This run uses the IHP SG13G2 PDK with a modified .lib file. The gates' delay, capacitance and power values were changed, so the results differ from those of the original IHP SG13G2. The other PDK files (.lef, .gds, wire RC) are unchanged.

`src/rtl/hazard_unit.sv`:
```
// rtl/hazard_unit.sv - pipeline hazard unit: operand forwarding, load-use stalls, memory wait, debug step, branch flush
module hazard_unit #(
    parameter int REG_AW   = 5,
    parameter int LOAD_LAT = 1,
    parameter bit BR_FLUSH = 1'b1
) (
    input  logic              clk,
    input  logic              rst_n,
    input  logic              debug_en_i,
    input  logic              debug_step_i,
    input  logic              rs_used_i,
    input  logic              rt_used_i,
    input  logic              is_store_id_i,
    input  logic [REG_AW-1:0] addr_rs_i,
    input  logic [REG_AW-1:0] addr_rt_i,
    input  logic [REG_AW-1:0] regw_addr_exe_i,
    input  logic [REG_AW-1:0] regw_addr_mem_i,
    input  logic [REG_AW-1:0] regw_addr_wb_i,
    input  logic              wb_wen_exe_i,
    input  logic              wb_wen_mem_i,
    input  logic              wb_wen_wb_i,
    input  logic              is_load_exe_i,
    input  logic              is_load_wb_i,
    input  logic              is_store_mem_i,
    input  logic [REG_AW-1:0] addr_rt_mem_i,
    input  logic              branch_taken_i,
    input  logic              mem_busy_i,
    output logic [1:0]        fwd_a_o,
    output logic [1:0]        fwd_b_o,
    output logic              fwd_m_o,
    output logic              if_en_o,
    output logic              id_en_o,
    output logic              exe_en_o,
    output logic              mem_en_o,
    output logic              wb_en_o,
    output logic              if_rst_o,
    output logic              id_rst_o,
    output logic              exe_rst_o,
    output logic              mem_rst_o,
    output logic              wb_rst_o,
    output logic              stalled_o
);

    localparam int CW = 3;

    typedef enum logic [1:0] {
        ST_RUN,
        ST_LSTALL,
        ST_MWAIT,
        ST_DHOLD
    } state_t;

    state_t          state_q, state_d;
    logic [CW-1:0]   cnt_q, cnt_d;
    logic            step_prev_q;
    logic            step_pulse;
    logic            load_use;
    logic [4:0]      en;
    logic [4:0]      clr;
    logic            stall;

    function automatic logic [1:0] fwd_sel(
        input logic              used,
        input logic [REG_AW-1:0] addr,
        input logic              wen_exe,
        input logic [REG_AW-1:0] a_exe,
        input logic              wen_mem,
        input logic [REG_AW-1:0] a_mem,
        input logic              wen_wb,
        input logic [REG_AW-1:0] a_wb
    );
        logic [1:0] sel;
        sel = 2'd0;
        if (used && addr != '0) begin
            if (wen_exe && a_exe == addr)      sel = 2'd1;
            else if (wen_mem && a_mem == addr) sel = 2'd2;
            else if (wen_wb && a_wb == addr)   sel = 2'd3;
        end
        return sel;
    endfunction

    assign fwd_a_o = fwd_sel(rs_used_i, addr_rs_i, wb_wen_exe_i, regw_addr_exe_i,
                             wb_wen_mem_i, regw_addr_mem_i, wb_wen_wb_i, regw_addr_wb_i);
    assign fwd_b_o = fwd_sel(rt_used_i, addr_rt_i, wb_wen_exe_i, regw_addr_exe_i,
                             wb_wen_mem_i, regw_addr_mem_i, wb_wen_wb_i, regw_addr_wb_i);

    assign fwd_m_o = is_store_mem_i && is_load_wb_i && wb_wen_wb_i &&
                     addr_rt_mem_i != '0 && regw_addr_wb_i == addr_rt_mem_i;

    // A store reading the loaded value only as rt gets it later through fwd_m, so it need not stall.
    assign load_use = is_load_exe_i && wb_wen_exe_i && regw_addr_exe_i != '0 &&
                      ((rs_used_i && addr_rs_i == regw_addr_exe_i) ||
                       (rt_used_i && addr_rt_i == regw_addr_exe_i && !is_store_id_i));

    assign step_pulse = debug_step_i && !step_prev_q;

    // Outputs are decoded in the same cycle as the hazard so the bubble lands on the offending instruction.
    // A nonzero counter means a load stall is in progress; it survives MWAIT/DHOLD so stalls resume intact.
    always_comb begin
        state_d = state_q;
        cnt_d   = cnt_q;
        en      = 5'b11111;
        clr     = 5'b00000;
        stall   = 1'b0;
        if (mem_busy_i) begin
            en      = 5'b00000;
            stall   = 1'b1;
            state_d = ST_MWAIT;
        end else if (debug_en_i && !step_pulse) begin
            en      = 5'b00000;
            stall   = 1'b1;
            state_d = ST_DHOLD;
        end else if (cnt_q != '0) begin
            en      = 5'b00111;
            clr     = 5'b00100;
            stall   = 1'b1;
            cnt_d   = cnt_q - 1'b1;
            state_d = (cnt_q == CW'(1)) ? ST_RUN : ST_LSTALL;
        end else if (load_use) begin
            en    = 5'b00111;
            clr   = 5'b00100;
            stall = 1'b1;
            if (LOAD_LAT > 1) begin
                cnt_d   = CW'(LOAD_LAT - 1);
                state_d = ST_LSTALL;
            end else begin
                state_d = ST_RUN;
            end
        end else begin
            state_d = ST_RUN;
            if (BR_FLUSH && branch_taken_i) clr = 5'b01000;
        end
        if (!rst_n) begin
            en    = 5'b11111;
            clr   = 5'b11111;
            stall = 1'b0;
        end
    end

    always_ff @(posedge clk or negedge rst_n) begin
        if (!rst_n) begin
            state_q     <= ST_RUN;
            cnt_q       <= '0;
            step_prev_q <= 1'b0;
        end else begin
            state_q     <= state_d;
            cnt_q       <= cnt_d;
            step_prev_q <= debug_step_i;
        end
    end

    assign {if_en_o, id_en_o, exe_en_o, mem_en_o, wb_en_o}      = en;
    assign {if_rst_o, id_rst_o, exe_rst_o, mem_rst_o, wb_rst_o} = clr;
    assign stalled_o = stall;

endmodule

```
`config.mk`:
```
export PLATFORM = ihp-sg13g2
export DESIGN_NAME = hazard_unit
export DESIGN_NICKNAME = d
export VERILOG_FILES = /design/src/rtl/hazard_unit.sv
export SDC_FILE = /design/constraint.sdc
export NUM_CORES = 1
export LEC_CHECK = 0
export BUFFER_PORTS_ARGS = -buffer_cell sg13g2_buf_2
export CAP_MARGIN = 15
export CORE_ASPECT_RATIO = 1.1
export CORE_MARGIN = 24
export CORE_UTILIZATION = 29
export DETAILED_ROUTE_END_ITERATION = 8
export LIB_FILES = /design/modified/sg13g2_stdcell_typ_1p20V_25C.lib
export SLEW_MARGIN = 25
export SYNTH_ARGS = -nofsm -noshare
export SYNTH_HDL_FRONTEND = slang
export SYNTH_SLANG_ARGS = --single-unit
```
`constraint.sdc`:
```
create_clock -name clk -period 2.3 [get_ports clk]
set_clock_uncertainty 0.1 [all_clocks]
set_input_delay 0.46 -clock clk [delete_from_list [all_inputs] [get_ports clk]]
set_output_delay 0.46 -clock clk [all_outputs]
set_load 0.01 [all_outputs]
```
`ihp-sg13g2_excerpts/config.mk`:
```
# From ihp-sg13g2/config.mk (excerpt)
# The design's config.mk overrides what is set with ?=.
export DONT_USE_CELLS += \
sg13g2_lgcp_1 \
sg13g2_sighold \
sg13g2_slgcp_1 \
sg13g2_dfrbp_2
export CORE_MARGIN ?= 17.5
export PLACE_DENSITY ?= 0.65
export MIN_ROUTING_LAYER    ?= Metal2
export MAX_ROUTING_LAYER    ?= Metal5
```
`ihp-sg13g2_excerpts/tech.lef`:
```
# From ihp-sg13g2/lef/sg13g2_tech.lef (excerpt)
LAYER Metal1
  TYPE ROUTING ;
  DIRECTION HORIZONTAL ;
  PITCH 0.42 ;
  WIDTH 0.16 ;
END Metal1
LAYER Metal2
  TYPE ROUTING ;
  DIRECTION VERTICAL ;
  PITCH 0.48 ;
  WIDTH 0.20 ;
END Metal2
LAYER Metal3
  TYPE ROUTING ;
  DIRECTION HORIZONTAL ;
  PITCH 0.42 ;
  WIDTH 0.20 ;
END Metal3
LAYER Metal4
  TYPE ROUTING ;
  DIRECTION VERTICAL ;
  PITCH 0.48 ;
  WIDTH 0.20 ;
END Metal4
LAYER Metal5
  TYPE ROUTING ;
  DIRECTION HORIZONTAL ;
  PITCH 0.42 ;
  WIDTH 0.20 ;
END Metal5
# From ihp-sg13g2/lef/sg13g2_stdcell.lef (excerpt)
SITE CoreSite
  CLASS CORE ;
  SIZE 0.48 BY 3.78 ;
END CoreSite
```
`ihp-sg13g2_excerpts/setRC.tcl`:
```
# From ihp-sg13g2/setRC.tcl (excerpt)
# Resistance in kohm and capacitance in pF, per um of wire. Final timing uses extracted values instead.
set_layer_rc -layer Metal2 -resistance 2.53519E-03 -capacitance 1.69121E-04
set_layer_rc -layer Metal3 -resistance 1.54329E-03 -capacitance 1.82832E-04
set_layer_rc -layer Metal4 -resistance 6.31424E-04 -capacitance 1.66454E-04
set_layer_rc -layer Metal5 -resistance 6.84051E-04 -capacitance 8.57431E-05
set_wire_rc -signal -resistance 2.07259E-03 -capacitance 1.73072E-04
set_wire_rc -clock -resistance 2.48603E-03 -capacitance 1.44812E-04
```
`ihp-sg13g2_excerpts/modified/cells.lib`:
```
/* Modified .lib (not the original IHP SG13G2 values) */
/* An excerpt, not the whole library; the values are the modified ones that the flow read. Cells:
   for some kinds of gate, the type with the most instances after synthesis of run 1. It also covers
   part of the worst setup path after layout of run 1. Delay tables are given for some arcs of that
   path, cut to the rows and columns near its slews and loads. Of an arc's conditions, only those
   that set its delay on the path are kept. Further tables are examples, with their first few index
   points only. Everything else is left out. */
/* /design/modified/sg13g2_stdcell_typ_1p20V_25C.lib (modified) */
library (sg13g2_stdcell_typ_1p20V_25C) {
  delay_model : table_lookup;
  capacitive_load_unit (1,pf);
  leakage_power_unit : "1pW";
  time_unit : "1ns";
  voltage_unit : "1V";
  input_threshold_pct_fall : 50;
  input_threshold_pct_rise : 50;
  nom_voltage : 1.2;
  output_threshold_pct_fall : 50;
  output_threshold_pct_rise : 50;
  slew_lower_threshold_pct_fall : 20;
  slew_lower_threshold_pct_rise : 20;
  slew_upper_threshold_pct_fall : 80;
  slew_upper_threshold_pct_rise : 80;
  power_lut_template (POWER_7x7ds1) {
    variable_1 : input_transition_time;
    variable_2 : total_output_net_capacitance;
  }
  lu_table_template (TIMING_DELAY_7x7ds1) {
    variable_1 : input_net_transition;
    variable_2 : total_output_net_capacitance;
  }
  power_lut_template (passive_POWER_7x1ds1) {
    variable_1 : input_transition_time;
  }
  cell (sg13g2_a21o_1) {
    area : 12.7008;
    cell_leakage_power : 140.883;
    pin (X) {
      direction : "output";
      function : "((A1*A2)+B1)";
      max_capacitance : 0.3;
    }
    pin (A1) {
      direction : "input";
      capacitance : 0.00282628;
      rise_capacitance : 0.00281838;
      fall_capacitance : 0.0028342;
    }
    pin (A2) {
      direction : "input";
      capacitance : 0.00291963;
      rise_capacitance : 0.00296545;
      fall_capacitance : 0.00287381;
    }
    pin (B1) {
      direction : "input";
      capacitance : 0.0027369;
      rise_capacitance : 0.0028038;
      fall_capacitance : 0.00267;
    }
  }
  cell (sg13g2_a22oi_1) {
    area : 10.8486;
    pin (Y) {
      direction : "output";
      function : "!((A1*A2)+(B1*B2))";
      max_capacitance : 0.3;
      timing () {
        related_pin : "A1";
        timing_sense : negative_unate;
        timing_type : combinational;
        when : "(A2 * B1)";
        cell_fall (TIMING_DELAY_7x7ds1) {
          index_1 ("0.0966, 0.174, 0.3294");
          index_2 ("0.001, 0.0234");
          values ( \
            "0.0821731, 0.196246", \
            "0.104184, 0.236649", \
            "0.135177, 0.301122" \
          );
        }
      }
    }
    pin (A1) {
      direction : "input";
      capacitance : 0.00322775;
      rise_capacitance : 0.00320379;
      fall_capacitance : 0.00325172;
    }
    pin (A2) {
      direction : "input";
      capacitance : 0.00321952;
      rise_capacitance : 0.00327294;
      fall_capacitance : 0.0031661;
    }
    pin (B1) {
      direction : "input";
      capacitance : 0.00315938;
      rise_capacitance : 0.00330205;
      fall_capacitance : 0.00301673;
    }
    pin (B2) {
      direction : "input";
      capacitance : 0.00313601;
      rise_capacitance : 0.00320194;
      fall_capacitance : 0.00307008;
    }
  }
  cell (sg13g2_and2_1) {
    area : 9.072;
    cell_leakage_power : 114.216;
    pin (X) {
      direction : "output";
      function : "(A*B)";
      max_capacitance : 0.3;
      timing () {
        related_pin : "A";
        timing_sense : positive_unate;
        timing_type : combinational;
        cell_rise (TIMING_DELAY_7x7ds1) {
          index_1 ("0.0186, 0.0966");
          index_2 ("0.001, 0.0234, 0.039");
          values ( \
            "0.0735902, 0.149941, 0.198451", \
            "0.109321, 0.186752, 0.235178" \
          );
        }
      }
    }
    pin (A) {
      direction : "input";
      capacitance : 0.00330533;
      rise_capacitance : 0.00330768;
      fall_capacitance : 0.00330296;
    }
    pin (B) {
      direction : "input";
      capacitance : 0.00329696;
      rise_capacitance : 0.00336635;
      fall_capacitance : 0.00322756;
    }
  }
  cell (sg13g2_buf_1) {
    area : 7.2576;
    cell_leakage_power : 87.1504;
    pin (X) {
      direction : "output";
      function : "A";
      max_capacitance : 0.3;
    }
    pin (A) {
      direction : "input";
      capacitance : 0.00305558;
      rise_capacitance : 0.00309519;
      fall_capacitance : 0.00301597;
    }
  }
  cell (sg13g2_buf_16) {
    area : 45.36;
    pin (X) {
      direction : "output";
      function : "A";
      max_capacitance : 4.8;
      timing () {
        related_pin : "A";
        timing_sense : positive_unate;
        timing_type : combinational;
        cell_fall (TIMING_DELAY_7x7ds1) {
          index_1 ("0.0186, 0.0966, 0.174");
          index_2 ("0.001, 0.3744");
          values ( \
            "0.124983, 0.256529", \
            "0.198311, 0.332418", \
            "0.246997, 0.385148" \
          );
        }
      }
    }
    pin (A) {
      direction : "input";
      capacitance : 0.0230174;
      rise_capacitance : 0.0234033;
      fall_capacitance : 0.0226314;
    }
  }
  cell (sg13g2_dfrbpq_1) {
    area : 48.9888;
    cell_leakage_power : 490.095;
    pin (Q) {
      direction : "output";
      function : "IQ";
      max_capacitance : 0.3;
      timing () {
        related_pin : "CLK";
        timing_sense : non_unate;
        timing_type : rising_edge;
        cell_rise (TIMING_DELAY_7x7ds1) {
          index_1 ("0.0186, 0.0966, 0.174");
          index_2 ("0.001, 0.0234, 0.039");
          values ( \
            "0.171943, 0.243712, 0.291359", \
            "0.213271, 0.285672, 0.333447", \
            "0.241507, 0.313775, 0.361538" \
          );
        }
      }
    }
    pin (CLK) {
      direction : "input";
      capacitance : 0.00332362;
      rise_capacitance : 0.00356322;
      fall_capacitance : 0.00304408;
      internal_power () {
        rise_power (passive_POWER_7x1ds1) {
          index_1 ("0.0186, 0.0966, 0.174");
          values ( \
            "0.0141399, 0.0136454, 0.0136792" \
          );
        }
      }
    }
    pin (D) {
      direction : "input";
      capacitance : 0.00170354;
      rise_capacitance : 0.00169144;
      fall_capacitance : 0.00171566;
    }
    pin (RESET_B) {
      direction : "input";
      capacitance : 0.00610399;
      rise_capacitance : 0.00611591;
      fall_capacitance : 0.00609406;
    }
    ff (IQ,IQN) {
      clear : "RESET_B'";
      clocked_on : "CLK";
      next_state : "D";
    }
  }
  cell (sg13g2_inv_1) {
    area : 5.4432;
    cell_leakage_power : 68.0435;
    pin (Y) {
      direction : "output";
      function : "!(A)";
      max_capacitance : 0.3;
      timing () {
        related_pin : "A";
        timing_sense : negative_unate;
        timing_type : combinational;
        cell_rise (TIMING_DELAY_7x7ds1) {
          index_1 ("0.0186, 0.0966, 0.174");
          index_2 ("0.001, 0.0234");
          values ( \
            "0.0220042, 0.0908397", \
            "0.0426217, 0.136296", \
            "0.0529215, 0.172302" \
          );
        }
      }
    }
    pin (A) {
      direction : "input";
      capacitance : 0.00335492;
      rise_capacitance : 0.00341546;
      fall_capacitance : 0.00329438;
    }
  }
  cell (sg13g2_mux2_1) {
    area : 18.144;
    cell_leakage_power : 209.388;
    pin (X) {
      direction : "output";
      function : "(!S*A0)+(S*A1)";
      max_capacitance : 0.3;
      timing () {
        related_pin : "A0";
        timing_sense : positive_unate;
        timing_type : combinational;
        cell_rise (TIMING_DELAY_7x7ds1) {
          index_1 ("0.0186, 0.0966");
          index_2 ("0.001, 0.0234, 0.039");
          values ( \
            "0.10809, 0.204709, 0.265441", \
            "0.156678, 0.253753, 0.314617" \
          );
        }
      }
    }
    pin (A0) {
      direction : "input";
      capacitance : 0.00286397;
      rise_capacitance : 0.0029077;
      fall_capacitance : 0.00282022;
    }
    pin (A1) {
      direction : "input";
      capacitance : 0.00297115;
      rise_capacitance : 0.00301471;
      fall_capacitance : 0.00292759;
    }
    pin (S) {
      direction : "input";
      capacitance : 0.00520182;
      rise_capacitance : 0.00524949;
      fall_capacitance : 0.00515415;
    }
  }
  cell (sg13g2_nand3_1) {
    area : 9.072;
    cell_leakage_power : 95.0314;
    pin (Y) {
      direction : "output";
      function : "!(A*B*C)";
      max_capacitance : 0.3;
      timing () {
        related_pin : "A";
        timing_sense : negative_unate;
        timing_type : combinational;
        cell_rise (TIMING_DELAY_7x7ds1) {
          index_1 ("0.0186, 0.0966, 0.174");
          index_2 ("0.001, 0.0234");
          values ( \
            "0.0366346, 0.127824", \
            "0.0704907, 0.189286", \
            "0.0872908, 0.238128" \
          );
        }
      }
    }
    pin (A) {
      direction : "input";
      capacitance : 0.00308135;
      rise_capacitance : 0.00311984;
      fall_capacitance : 0.00304287;
    }
    pin (B) {
      direction : "input";
      capacitance : 0.00322015;
      rise_capacitance : 0.00333295;
      fall_capacitance : 0.00310735;
    }
    pin (C) {
      direction : "input";
      capacitance : 0.00318771;
      rise_capacitance : 0.00331727;
      fall_capacitance : 0.00305816;
    }
  }
  cell (sg13g2_nor4_1) {
    area : 10.8864;
    cell_leakage_power : 107.743;
    pin (Y) {
      direction : "output";
      function : "!(A+B+C+D)";
      max_capacitance : 0.3;
      internal_power () {
        related_pin : "D";
        rise_power (POWER_7x7ds1) {
          index_1 ("0.0186, 0.0966");
          index_2 ("0.001, 0.0234");
          values ( \
            "0.0042971, 0.00466304", \
            "0.00409558, 0.00438731" \
          );
        }
      }
    }
    pin (A) {
      direction : "input";
      capacitance : 0.00286728;
      rise_capacitance : 0.0028343;
      fall_capacitance : 0.00290025;
    }
    pin (B) {
      direction : "input";
      capacitance : 0.00288288;
      rise_capacitance : 0.00287412;
      fall_capacitance : 0.00289164;
    }
    pin (C) {
      direction : "input";
      capacitance : 0.00285344;
      rise_capacitance : 0.00286672;
      fall_capacitance : 0.00284014;
    }
    pin (D) {
      direction : "input";
      capacitance : 0.00271929;
      rise_capacitance : 0.00280748;
      fall_capacitance : 0.0026311;
    }
  }
  cell (sg13g2_nor4_2) {
    area : 21.7728;
    pin (Y) {
      direction : "output";
      function : "!(A+B+C+D)";
      max_capacitance : 0.6;
      timing () {
        related_pin : "A";
        timing_sense : negative_unate;
        timing_type : combinational;
        cell_rise (TIMING_DELAY_7x7ds1) {
          index_1 ("0.0186, 0.0966");
          index_2 ("0.001, 0.0468");
          values ( \
            "0.116764, 0.40542", \
            "0.143493, 0.432726" \
          );
        }
      }
    }
    pin (A) {
      direction : "input";
      capacitance : 0.00552852;
      rise_capacitance : 0.00546466;
      fall_capacitance : 0.00559238;
    }
    pin (B) {
      direction : "input";
      capacitance : 0.00548847;
      rise_capacitance : 0.00547182;
      fall_capacitance : 0.00550512;
    }
    pin (C) {
      direction : "input";
      capacitance : 0.00544518;
      rise_capacitance : 0.00547214;
      fall_capacitance : 0.00541821;
    }
    pin (D) {
      direction : "input";
      capacitance : 0.00531261;
      rise_capacitance : 0.00548993;
      fall_capacitance : 0.00513529;
    }
  }
  cell (sg13g2_o21ai_1) {
    area : 9.072;
    cell_leakage_power : 102.578;
    pin (Y) {
      direction : "output";
      function : "!((A1+A2)*B1)";
      max_capacitance : 0.3;
      timing () {
        related_pin : "A2";
        timing_sense : negative_unate;
        timing_type : combinational;
        cell_fall (TIMING_DELAY_7x7ds1) {
          index_1 ("0.3294, 0.6408, 1.263");
          index_2 ("0.001, 0.0234");
          values ( \
            "0.151707, 0.410271", \
            "0.17792, 0.528244", \
            "0.200565, 0.692953" \
          );
        }
      }
    }
    pin (A1) {
      direction : "input";
      capacitance : 0.00411329;
      rise_capacitance : 0.0042263;
      fall_capacitance : 0.00400028;
    }
    pin (A2) {
      direction : "input";
      capacitance : 0.00407553;
      rise_capacitance : 0.0043036;
      fall_capacitance : 0.00384747;
    }
    pin (B1) {
      direction : "input";
      capacitance : 0.00391575;
      rise_capacitance : 0.00402554;
      fall_capacitance : 0.00380596;
    }
  }
  cell (sg13g2_or4_1) {
    area : 14.5152;
    cell_leakage_power : 166.306;
    pin (X) {
      direction : "output";
      function : "(A+B+C+D)";
      max_capacitance : 0.3;
      timing () {
        related_pin : "A";
        timing_sense : positive_unate;
        timing_type : combinational;
        cell_rise (TIMING_DELAY_7x7ds1) {
          index_1 ("0.0186, 0.0966, 0.174");
          index_2 ("0.001, 0.0234");
          values ( \
            "0.104703, 0.212646", \
            "0.171477, 0.279183", \
            "0.217618, 0.327239" \
          );
        }
      }
    }
    pin (A) {
      direction : "input";
      capacitance : 0.00333833;
      rise_capacitance : 0.00335532;
      fall_capacitance : 0.00332134;
    }
    pin (B) {
      direction : "input";
      capacitance : 0.00322132;
      rise_capacitance : 0.0032666;
      fall_capacitance : 0.00317606;
    }
    pin (C) {
      direction : "input";
      capacitance : 0.00317906;
      rise_capacitance : 0.00324483;
      fall_capacitance : 0.00311331;
    }
    pin (D) {
      direction : "input";
      capacitance : 0.00307315;
      rise_capacitance : 0.00320768;
      fall_capacitance : 0.00293863;
    }
  }
  cell (sg13g2_xor2_1) {
    area : 14.5152;
    cell_leakage_power : 144.157;
    pin (X) {
      direction : "output";
      function : "(A^B)";
      max_capacitance : 0.3;
      timing () {
        related_pin : "A";
        timing_sense : positive_unate;
        timing_type : combinational;
        when : "!B";
        cell_fall (TIMING_DELAY_7x7ds1) {
          index_1 ("0.0186, 0.0966");
          index_2 ("0.001, 0.0234");
          values ( \
            "0.100805, 0.171568", \
            "0.134069, 0.205998" \
          );
        }
      }
      internal_power () {
        related_pin : "B";
        rise_power (POWER_7x7ds1) {
          index_1 ("0.0186, 0.0966");
          index_2 ("0.001, 0.0234, 0.039");
          values ( \
            "0.0100933, 0.00949858, 0.00919111", \
            "0.00910347, 0.00902462, 0.00882596" \
          );
        }
      }
    }
    pin (A) {
      direction : "input";
      capacitance : 0.0064347;
      rise_capacitance : 0.00651129;
      fall_capacitance : 0.00635811;
    }
    pin (B) {
      direction : "input";
      capacitance : 0.00575188;
      rise_capacitance : 0.00584278;
      fall_capacitance : 0.00566098;
    }
  }
}
```
The following results are with the modified .lib, not the original.
# ---- Use of the excerpt's cells after synthesis of run 1
# cell n area_um2
set synth_cell_usage {}
lappend synth_cell_usage {xor2_1 25 362.9}
lappend synth_cell_usage {inv_1 8 43.5}
lappend synth_cell_usage {nor4_1 5 54.4}
lappend synth_cell_usage {nand3_1 5 45.4}
lappend synth_cell_usage {o21ai_1 5 45.4}
lappend synth_cell_usage {buf_1 5 36.3}
lappend synth_cell_usage {dfrbpq_1 4 196.0}
lappend synth_cell_usage {a21o_1 4 50.8}
lappend synth_cell_usage {or4_1 3 43.5}
lappend synth_cell_usage {a22oi_1 3 32.5}
lappend synth_cell_usage {and2_1 3 27.2}
lappend synth_cell_usage {nor4_2 2 43.5}
lappend synth_cell_usage {mux2_1 1 18.1}
lappend synth_cell_usage {{types not in the excerpt (10)} 33 344.7}
lappend synth_cell_usage {{all cells} 106 1344.4}

# ---- Worst setup path after layout of run 1, arc by arc
# Loads are pin plus wire capacitance. Wire resistance can move a delay away from a plain table lookup.
dict set report layout_launch {
  path_kind {input to output}
  input_arrival_ns 0.4600
}
# cell arc edges input_wire_delay_ns in_slew_ns fanout load_cap_pF arc_delay_ns
set layout_path_arcs {}
lappend layout_path_arcs {buf_16 A->X fall->fall 0.0006 0.0012 3 0.0213 0.1157}
lappend layout_path_arcs {xor2_1 A->X fall->fall 0.0002 0.0383 1 0.0072 0.1290}
lappend layout_path_arcs {nor4_2 A->Y fall->rise 0.0001 0.0722 2 0.0126 0.2083}
lappend layout_path_arcs {a22oi_1 A1->Y rise->fall 0.0002 0.1724 1 0.0063 0.1351}
lappend layout_path_arcs {o21ai_1 A1->Y fall->rise 0.0001 0.0927 4 0.0199 0.3849}
lappend layout_path_arcs {o21ai_1 A2->Y rise->fall 0.0002 0.3806 2 0.0096 0.2612}
lappend layout_path_arcs {buf_2 A->X fall->fall 0.0001 0.1850 1 0.0144 0.2822}
dict set report layout_capture {
  arrival_ns 1.9781
  t_required_ns 1.7400
  path_slack_ns -0.2381
}

The following results are with the modified .lib, not the original.
==> reports/results.tsv, run 1 <==
metric	value	unit
run status	finished with violations	
failing checks	setup timing	
Clk Latency, worst-skew pair	310	ps
DRC	0	
proportion of power drawn by combinational gates	54.4	%
clock slew at reported path FFs	70	ps
top cells by area, synth	xor2_1, dfrbpq_1, xnor2_1, nor4_1, a21o_1	
YS warnings	1	
WL/cell	29.3	microns
Power Density	168	nW/um^2
WL final	5250	microns
Core ar.	4410	sq um
number of core rows	18	
CTS Hold Bufs	0	
endpoint class of the critical path	output port	
Max stage delay on crit path	380	ps
commonest non-fill, non-tap cell in the layout	buf_2	
Top FF cell, synth	dfrbpq_1	
final std cells w/o fill	179	
detailed-router iteration count before antenna repair	4	
Core Util, Final	56.7	%
count of buffer and inverter cells on the critical path	2	
Post-Syn Instances	106	
Top delay family on crit path	compound AO/OA/AOI/OAI gates	
Total GRT Usage	4.97	%
DR vias	988	
synthesized cell area	1340	sq um
Slew headroom	84.8	%
Fmax	0.394	GHz
CP dominant cell by count	o21ai_1	
io pins	61	
Pint	0.325	mW
minimum clock period	2540	ps
largest net degree at the start of global routing	9	
CTS sink cnt	4	
fin crit share	110	%
DRT iter0 DRCs	64	
switch share	22.6	%
compound-cell area share of the yosys netlist	13.8	%
GPL Wtd Cong	0.619	
n_taps	0	
Hold Startpoint	debug_step_i	
mux contribution to synthesized area	1.35	%
I/O Buffers	60	
hpwl dp	4400	microns
Initial Util	30.5	%
share of cells above drive strength 1	44.1	%
CTS tree	done	
Final Max Tran Viols	0	
Synth cell types	23	
# diodes	0	
Static Leak	132	nW
Crit Path Max Fanout	4	
largest family of logic cells by synthesized area	XOR/XNOR gates	
Sequential Power Share	30.7	%
Max Cap Viol	0	
CTS Root Buffer Type	buf_2	
Die Wd	113	microns
DR vias/cell	5.52	
Slowest cell on crit path	o21ai_1	
most frequent cells in the layout	buf_2, xor2_1, buf_8	
Metal4 Wirelength	120	microns
Hold Path End	step_prev_q$_DFF_PN0_	
gr ovfl total	0	
Synth-to-Final Area Change	85.8	%
syn_area_per_cell	12.7	sq um
die area	13500	sq um
Detail Route Antenna Nets	0	
sequential fraction of the synthesis area	14.6	%
CTS buffer count	3	
worst r2r src	step_prev_q$_DFF_PN0_	
flops & latches, synth	4	
Placed Cells	176	
Hold Path Class	input port to register	
vias in the first global route	1027	
Switch Pwr	0.0952	mW
CP Class	input port to output port	
final hold vios	0	
Metal3 WL post-DR	2520	microns
Cell Chain, Critical Path	buf_16, xor2_1, nor4_2, a22oi_1, o21ai_1, o21ai_1, buf_2	
Worst VDD drop	0.794	mV
H-tree lvl count	1	
Arr. time, crit path	1980	ps
RSZ-0062 raised after global routing	yes	
Setup WS post-layout	-238	ps
Final #Nets	226	
Slew @ Worst Pin	381	ps
max-fanout violation count	0	
Critical Path RT	1740	ps
Finished Cell Area	2500	sq um
DP Area	1970	sq um
Worst Hold Path Cells	1	
post-synthesis xor/xnor area fraction	34.6	%
first-pass GRT wire length	7240	microns
Worst R2R Setup Slack	1170	ps
r2r worst-path depth	4	
Worst setup SP type	input port	
Clock Power Share	14.8	%
post-synth top area share	27.0	%
die height	119	microns
Setup violations, final	5	
top cell type by total area after synthesis	xor2_1	
Metal2 WL	2610	microns
Mapped Nets	151	
RR Endpoint	cnt_q[1]$_DFFE_PN0P_	
post-synthesis simple-gate area fraction	29.8	%
antenna violations before repair	0	
Clock Path Buffers	2	
power by group through the flow:
stage | logic, mW | clock network (mW) | registers (mW)
6_report | 0.229 | 0.0624 | 0.129
5_1_grt | 0.242 | 0.0670 | 0.129
4_1_cts | 0.184 | 0.0626 | 0.129
3_5_place_dp | 0.160 | 0 | 0.131
3_3_place_gp | 0.156 | 0 | 0.131
2_1_floorplan | 0.0719 | 0 | 0.131
how the worst max path moves through the flow:
stage                             startpoint  endpoint  slack (ps)  depth (start not counted)
after floorplan                 addr_rs_i[3]   if_en_o          50                          6
after global placement    regw_addr_exe_i[4]   id_en_o        -160                          7
after detailed placement  regw_addr_exe_i[3]  id_rst_o        -220                          7
after CTS                       addr_rs_i[2]   id_en_o        -210                          7
after global routing      regw_addr_exe_i[3]   if_en_o        -470                          7
final                     regw_addr_exe_i[3]   id_en_o        -240                          7
layer usage:
metal	share of wire, %	vias to the layer above	global-route usage, %
Metal5	0	-	0
Metal4	2.3	0	0
Metal3	48	34	8.42
Metal2	50	439	11.8
Metal1	-	515	-
per-stage QoR:
step           hold WS (ps)  total power [mW]  worst slack [ps]  TNS (ps)
2_1_floorplan           190             0.203              48.4         0
3_3_place_gp            202             0.287              -159      -635
3_5_place_dp            214             0.292              -216     -1020
4_1_cts                 198             0.376              -207      -750
5_1_grt                 175             0.438              -471     -1770
6_report                201             0.421              -238      -833
cells in the mapped netlist, types with 2 or more instances:
cell type / n
nand2_1: 2
xnor2_1: 7
and2_1: 3
a221oi_1: 2
a22oi_1: 3
a21oi_1: 3
nand2b_1: 3
and3_1: 2
nor4_2: 2
o21ai_1: 5
xor2_1: 25
nor3_1: 5
dfrbpq_1: 4
a21o_1: 4
nor2_1: 5
or4_1: 3
nor4_1: 5
nand3_1: 5
inv_1: 8
nor2b_1: 3
buf_1: 5
sequential cells by signal, summed over array words and instances, names as in the netlist:
name,cells
step_prev_q,1
cnt_q,3
cell families (layout without fill, tap and decap cells):
group / after synthesis / count (layout)
buffers and inverters: 13 / 86
AO/OA/AOI/OAI: 17 / 17
flip-flops: 4 / 4
multiplexers: 1 / 1
AND/OR/NAND/NOR: 39 / 39
XOR/XNOR: 32 / 32
worst reg2reg max path: cells and delay by family (launching register included):
kind / cells / stage delay [ps]
simple gates: 2 / 250
mux: 1 / 240
flops: 1 / 210
compound gates: 1 / 200
final cells by class:
type	count	area, sq um
Sequential cell	4	196
Clock buffer	3	27.2
Fill cell	252	1910
Inverter	8	43.5
Multi-Input combinational cell	89	1120
Timing Repair Buffer	75	1110
what timing repair did:
action | CTS | global route
setup buffers | 1 | 1
gates resized for setup | 14 | 23
pin swaps | 12 | 11
setup endpoints to repair | 9 | 9
Power figures use the tool's default switching activity.
==> run 2: changes to the inputs <==
--- a/config.mk
+++ b/config.mk
@@ -7,11 +7,14 @@
 export LEC_CHECK = 0
 export BUFFER_PORTS_ARGS = -buffer_cell sg13g2_buf_2
 export CAP_MARGIN = 15
+export CELL_PAD_IN_SITES_DETAIL_PLACEMENT = 1
+export CELL_PAD_IN_SITES_GLOBAL_PLACEMENT = 2
 export CORE_ASPECT_RATIO = 1.1
 export CORE_MARGIN = 24
-export CORE_UTILIZATION = 29
+export CORE_UTILIZATION = 23
 export DETAILED_ROUTE_END_ITERATION = 8
 export LIB_FILES = /design/modified/sg13g2_stdcell_typ_1p20V_25C.lib
+export PLACE_DENSITY_LB_ADDON = 0.1
 export SLEW_MARGIN = 25
 export SYNTH_ARGS = -nofsm -noshare
 export SYNTH_HDL_FRONTEND = slang
The following results are with the modified .lib, not the original.
==> reports/results.tsv, run 2 (same netlist as run 1, synthesis figures left out) <==
metric	value	unit	change
run status	finished with violations		
failing checks	setup timing		
I/O Buffers	60		unchanged
max FFs per register	3		unchanged
Hold Startpoint	debug_step_i		
clock slew at reported path FFs	60	ps	about the same
vias in the first global route	1139		+11%
Reg with most FFs	cnt_q		
Synth-to-Final Area Change	90.4	%	
Static Leak	175	nW	+33%
Placed Cells	177		+0.57%
Seq. cell area	196	sq um	unchanged
Slew headroom	85.6	%	+0.82 points
Hold Path Class	input port to register		
setup TNS	-599	ps	+234 ps
most frequent cells in the layout	buf_2, xor2_1, buf_8		
DRC	0		unchanged
gr ovfl total	0		unchanged
worst r2r src	step_prev_q$_DFF_PN0_		
Clock Path Buffers	2		unchanged
DR vias/cell	5.31		-3.8%
Core ar.	5480	sq um	+24%
commonest non-fill, non-tap cell in the layout	buf_2		
Power Density	180	nW/um^2	+6.8%
Worst setup SP type	input port		
Max stage delay on crit path	370	ps	about the same
Slowest cell on crit path	o21ai_1		
detailed-router iteration count before antenna repair	4		unchanged
H-tree lvl count	1		unchanged
Regs by FF count	cnt_q x3, step_prev_q x1		
number of core rows	20		+2
final std cells w/o fill	181		+1.1%
Final #Nets	228		+0.88%
GPL Wtd Cong	0.516		-17%
RSZ-0062 raised after global routing	yes		
final hold vios	0		unchanged
Crit Path Max Fanout	4		unchanged
hold_ws	178	ps	-22.2 ps
Clk Latency, worst-skew pair	340	ps	+30 ps
share of cells above drive strength 1	43.1	%	-1.0 points
largest net degree at the start of global routing	9		unchanged
r2r worst-path depth	4		unchanged
Fmax	0.405	GHz	+2.8%
CTS Root Buffer Type	buf_4		
Arr. time, crit path	1910	ps	-70 ps
Critical Path RT	1740	ps	about the same
Final Max Tran Viols	0		unchanged
WL/cell	29.6	microns	+0.74%
Worst R2R Setup Slack	1200	ps	+30 ps
CTS sink cnt	4		unchanged
die area	15500	sq um	+15%
max-fanout violation count	0		unchanged
CP Class	input port to output port		
# diodes	0		unchanged
endpoint class of the critical path	output port		
antenna violations before repair	0		unchanged
Max Cap Viol	0		unchanged
Hold Path End	step_prev_q$_DFF_PN0_		
RR Endpoint	cnt_q[1]$_DFFE_PN0P_		
Die Wd	121	microns	+7.1%
io pins	61		unchanged
CTS buffer count	3		unchanged
Cell Chain, Critical Path	buf_16, xor2_1, nor4_2, a22oi_1, o21ai_1, o21ai_1, buf_2		
# fillers	402		+60%
n_taps	0		unchanged
Setup WS post-layout	-170	ps	+68.3 ps
area of the multi-input gates	1120	sq um	-0.16%
PnR Total Power	0.460	mW	+9.4%
CP dominant cell by count	o21ai_1		
hpwl dp	4640	microns	+5.7%
Core Util, Final	46.7	%	-9.9 points
first-pass GRT wire length	7630	microns	+5.4%
Detail Route Antenna Nets	0		unchanged
Setup violations, final	6		+1
minimum clock period	2470	ps	-68.3 ps
Initial Util	24.5	%	-6.0 points
Worst VDD drop	1.19	mV	+50%
DR vias	961		-2.7%
DRT iter0 DRCs	61		-4.7%
fin crit share	107	%	-3.0 points
WL final	5350	microns	+1.9%
Total GRT Usage	4.46	%	-0.51 points
Worst Hold Path Cells	1		unchanged
die height	128	microns	+7.3%
Slew @ Worst Pin	360	ps	-20.6 ps
CTS tree	done		
run 2: changes by cell type in the layout (fill, tap and decap cells not counted), sizes merged:
cell,change
buf,+2
run 2: area by class of cell:
class / instances / share of cell area, %
inverters: 8 / 1.70
multi-input cells: 89 / 43.7
clock buffers: 3 / 1.70
flip-flops and latches: 4 / 7.65
repair buffers: 77 / 45.3
run 2: worst max path at each step:
| stage | start | to |
|---|---|---|
| floorplan | addr_rs_i[3] | if_en_o |
| global placement | regw_addr_exe_i[4] | id_en_o |
| detailed placement | regw_addr_exe_i[4] | if_en_o |
| CTS | regw_addr_exe_i[3] | if_en_o |
| global route | regw_addr_exe_i[0] | if_en_o |
| finish | regw_addr_exe_i[3] | if_en_o |
run 2: worst max-delay path: cells and delay by family:
| family | cells | cell delay (ps) |
|---|---|---|
| AO/OA/AOI/OAI | 3 | 750 |
| buffers and inverters | 2 | 390 |
| XOR/XNOR | 1 | 130 |
| AND/OR/NAND/NOR | 1 | 190 |
run 2: per-stage QoR:
step | instance area (sq um) | setup slack [ps]
detailed placement | 1990 | -242
floorplan | 1340 | 48.4
global route | 2560 | -344
CTS | 2250 | -203
finish | 2560 | -170
global placement | 1990 | -227
run 2: what timing repair did:
action | 4_1_cts | 5_1_grt
resized for setup | 15 | 25
endpoints found under the hold margin | 0 | 0
hold buffers | 0 | 0
setup endpoints to repair | 9 | 9
setup buffers | 1 | 1
pin swaps | 13 | 18
run 2: routing by layer:
metal   track usage (%)  up-vias  routed length [microns]
Metal5                0        -                        0
Metal4                0        0                        0
Metal3             7.79        0                     2620
Metal2             10.3      437                     2730
Metal1                -      524                        -
run 2: report_power, final:
| group | internal [mW] | total (mW) | switching, mW |
|---|---|---|---|
| Combinational | 0.159 | 0.231 | 0.0712 |
| Sequential | 0.127 | 0.130 | 0.00283 |
| Clock | 0.0788 | 0.0999 | 0.0210 |
| Total | 0.365 | 0.460 | 0.0950 |
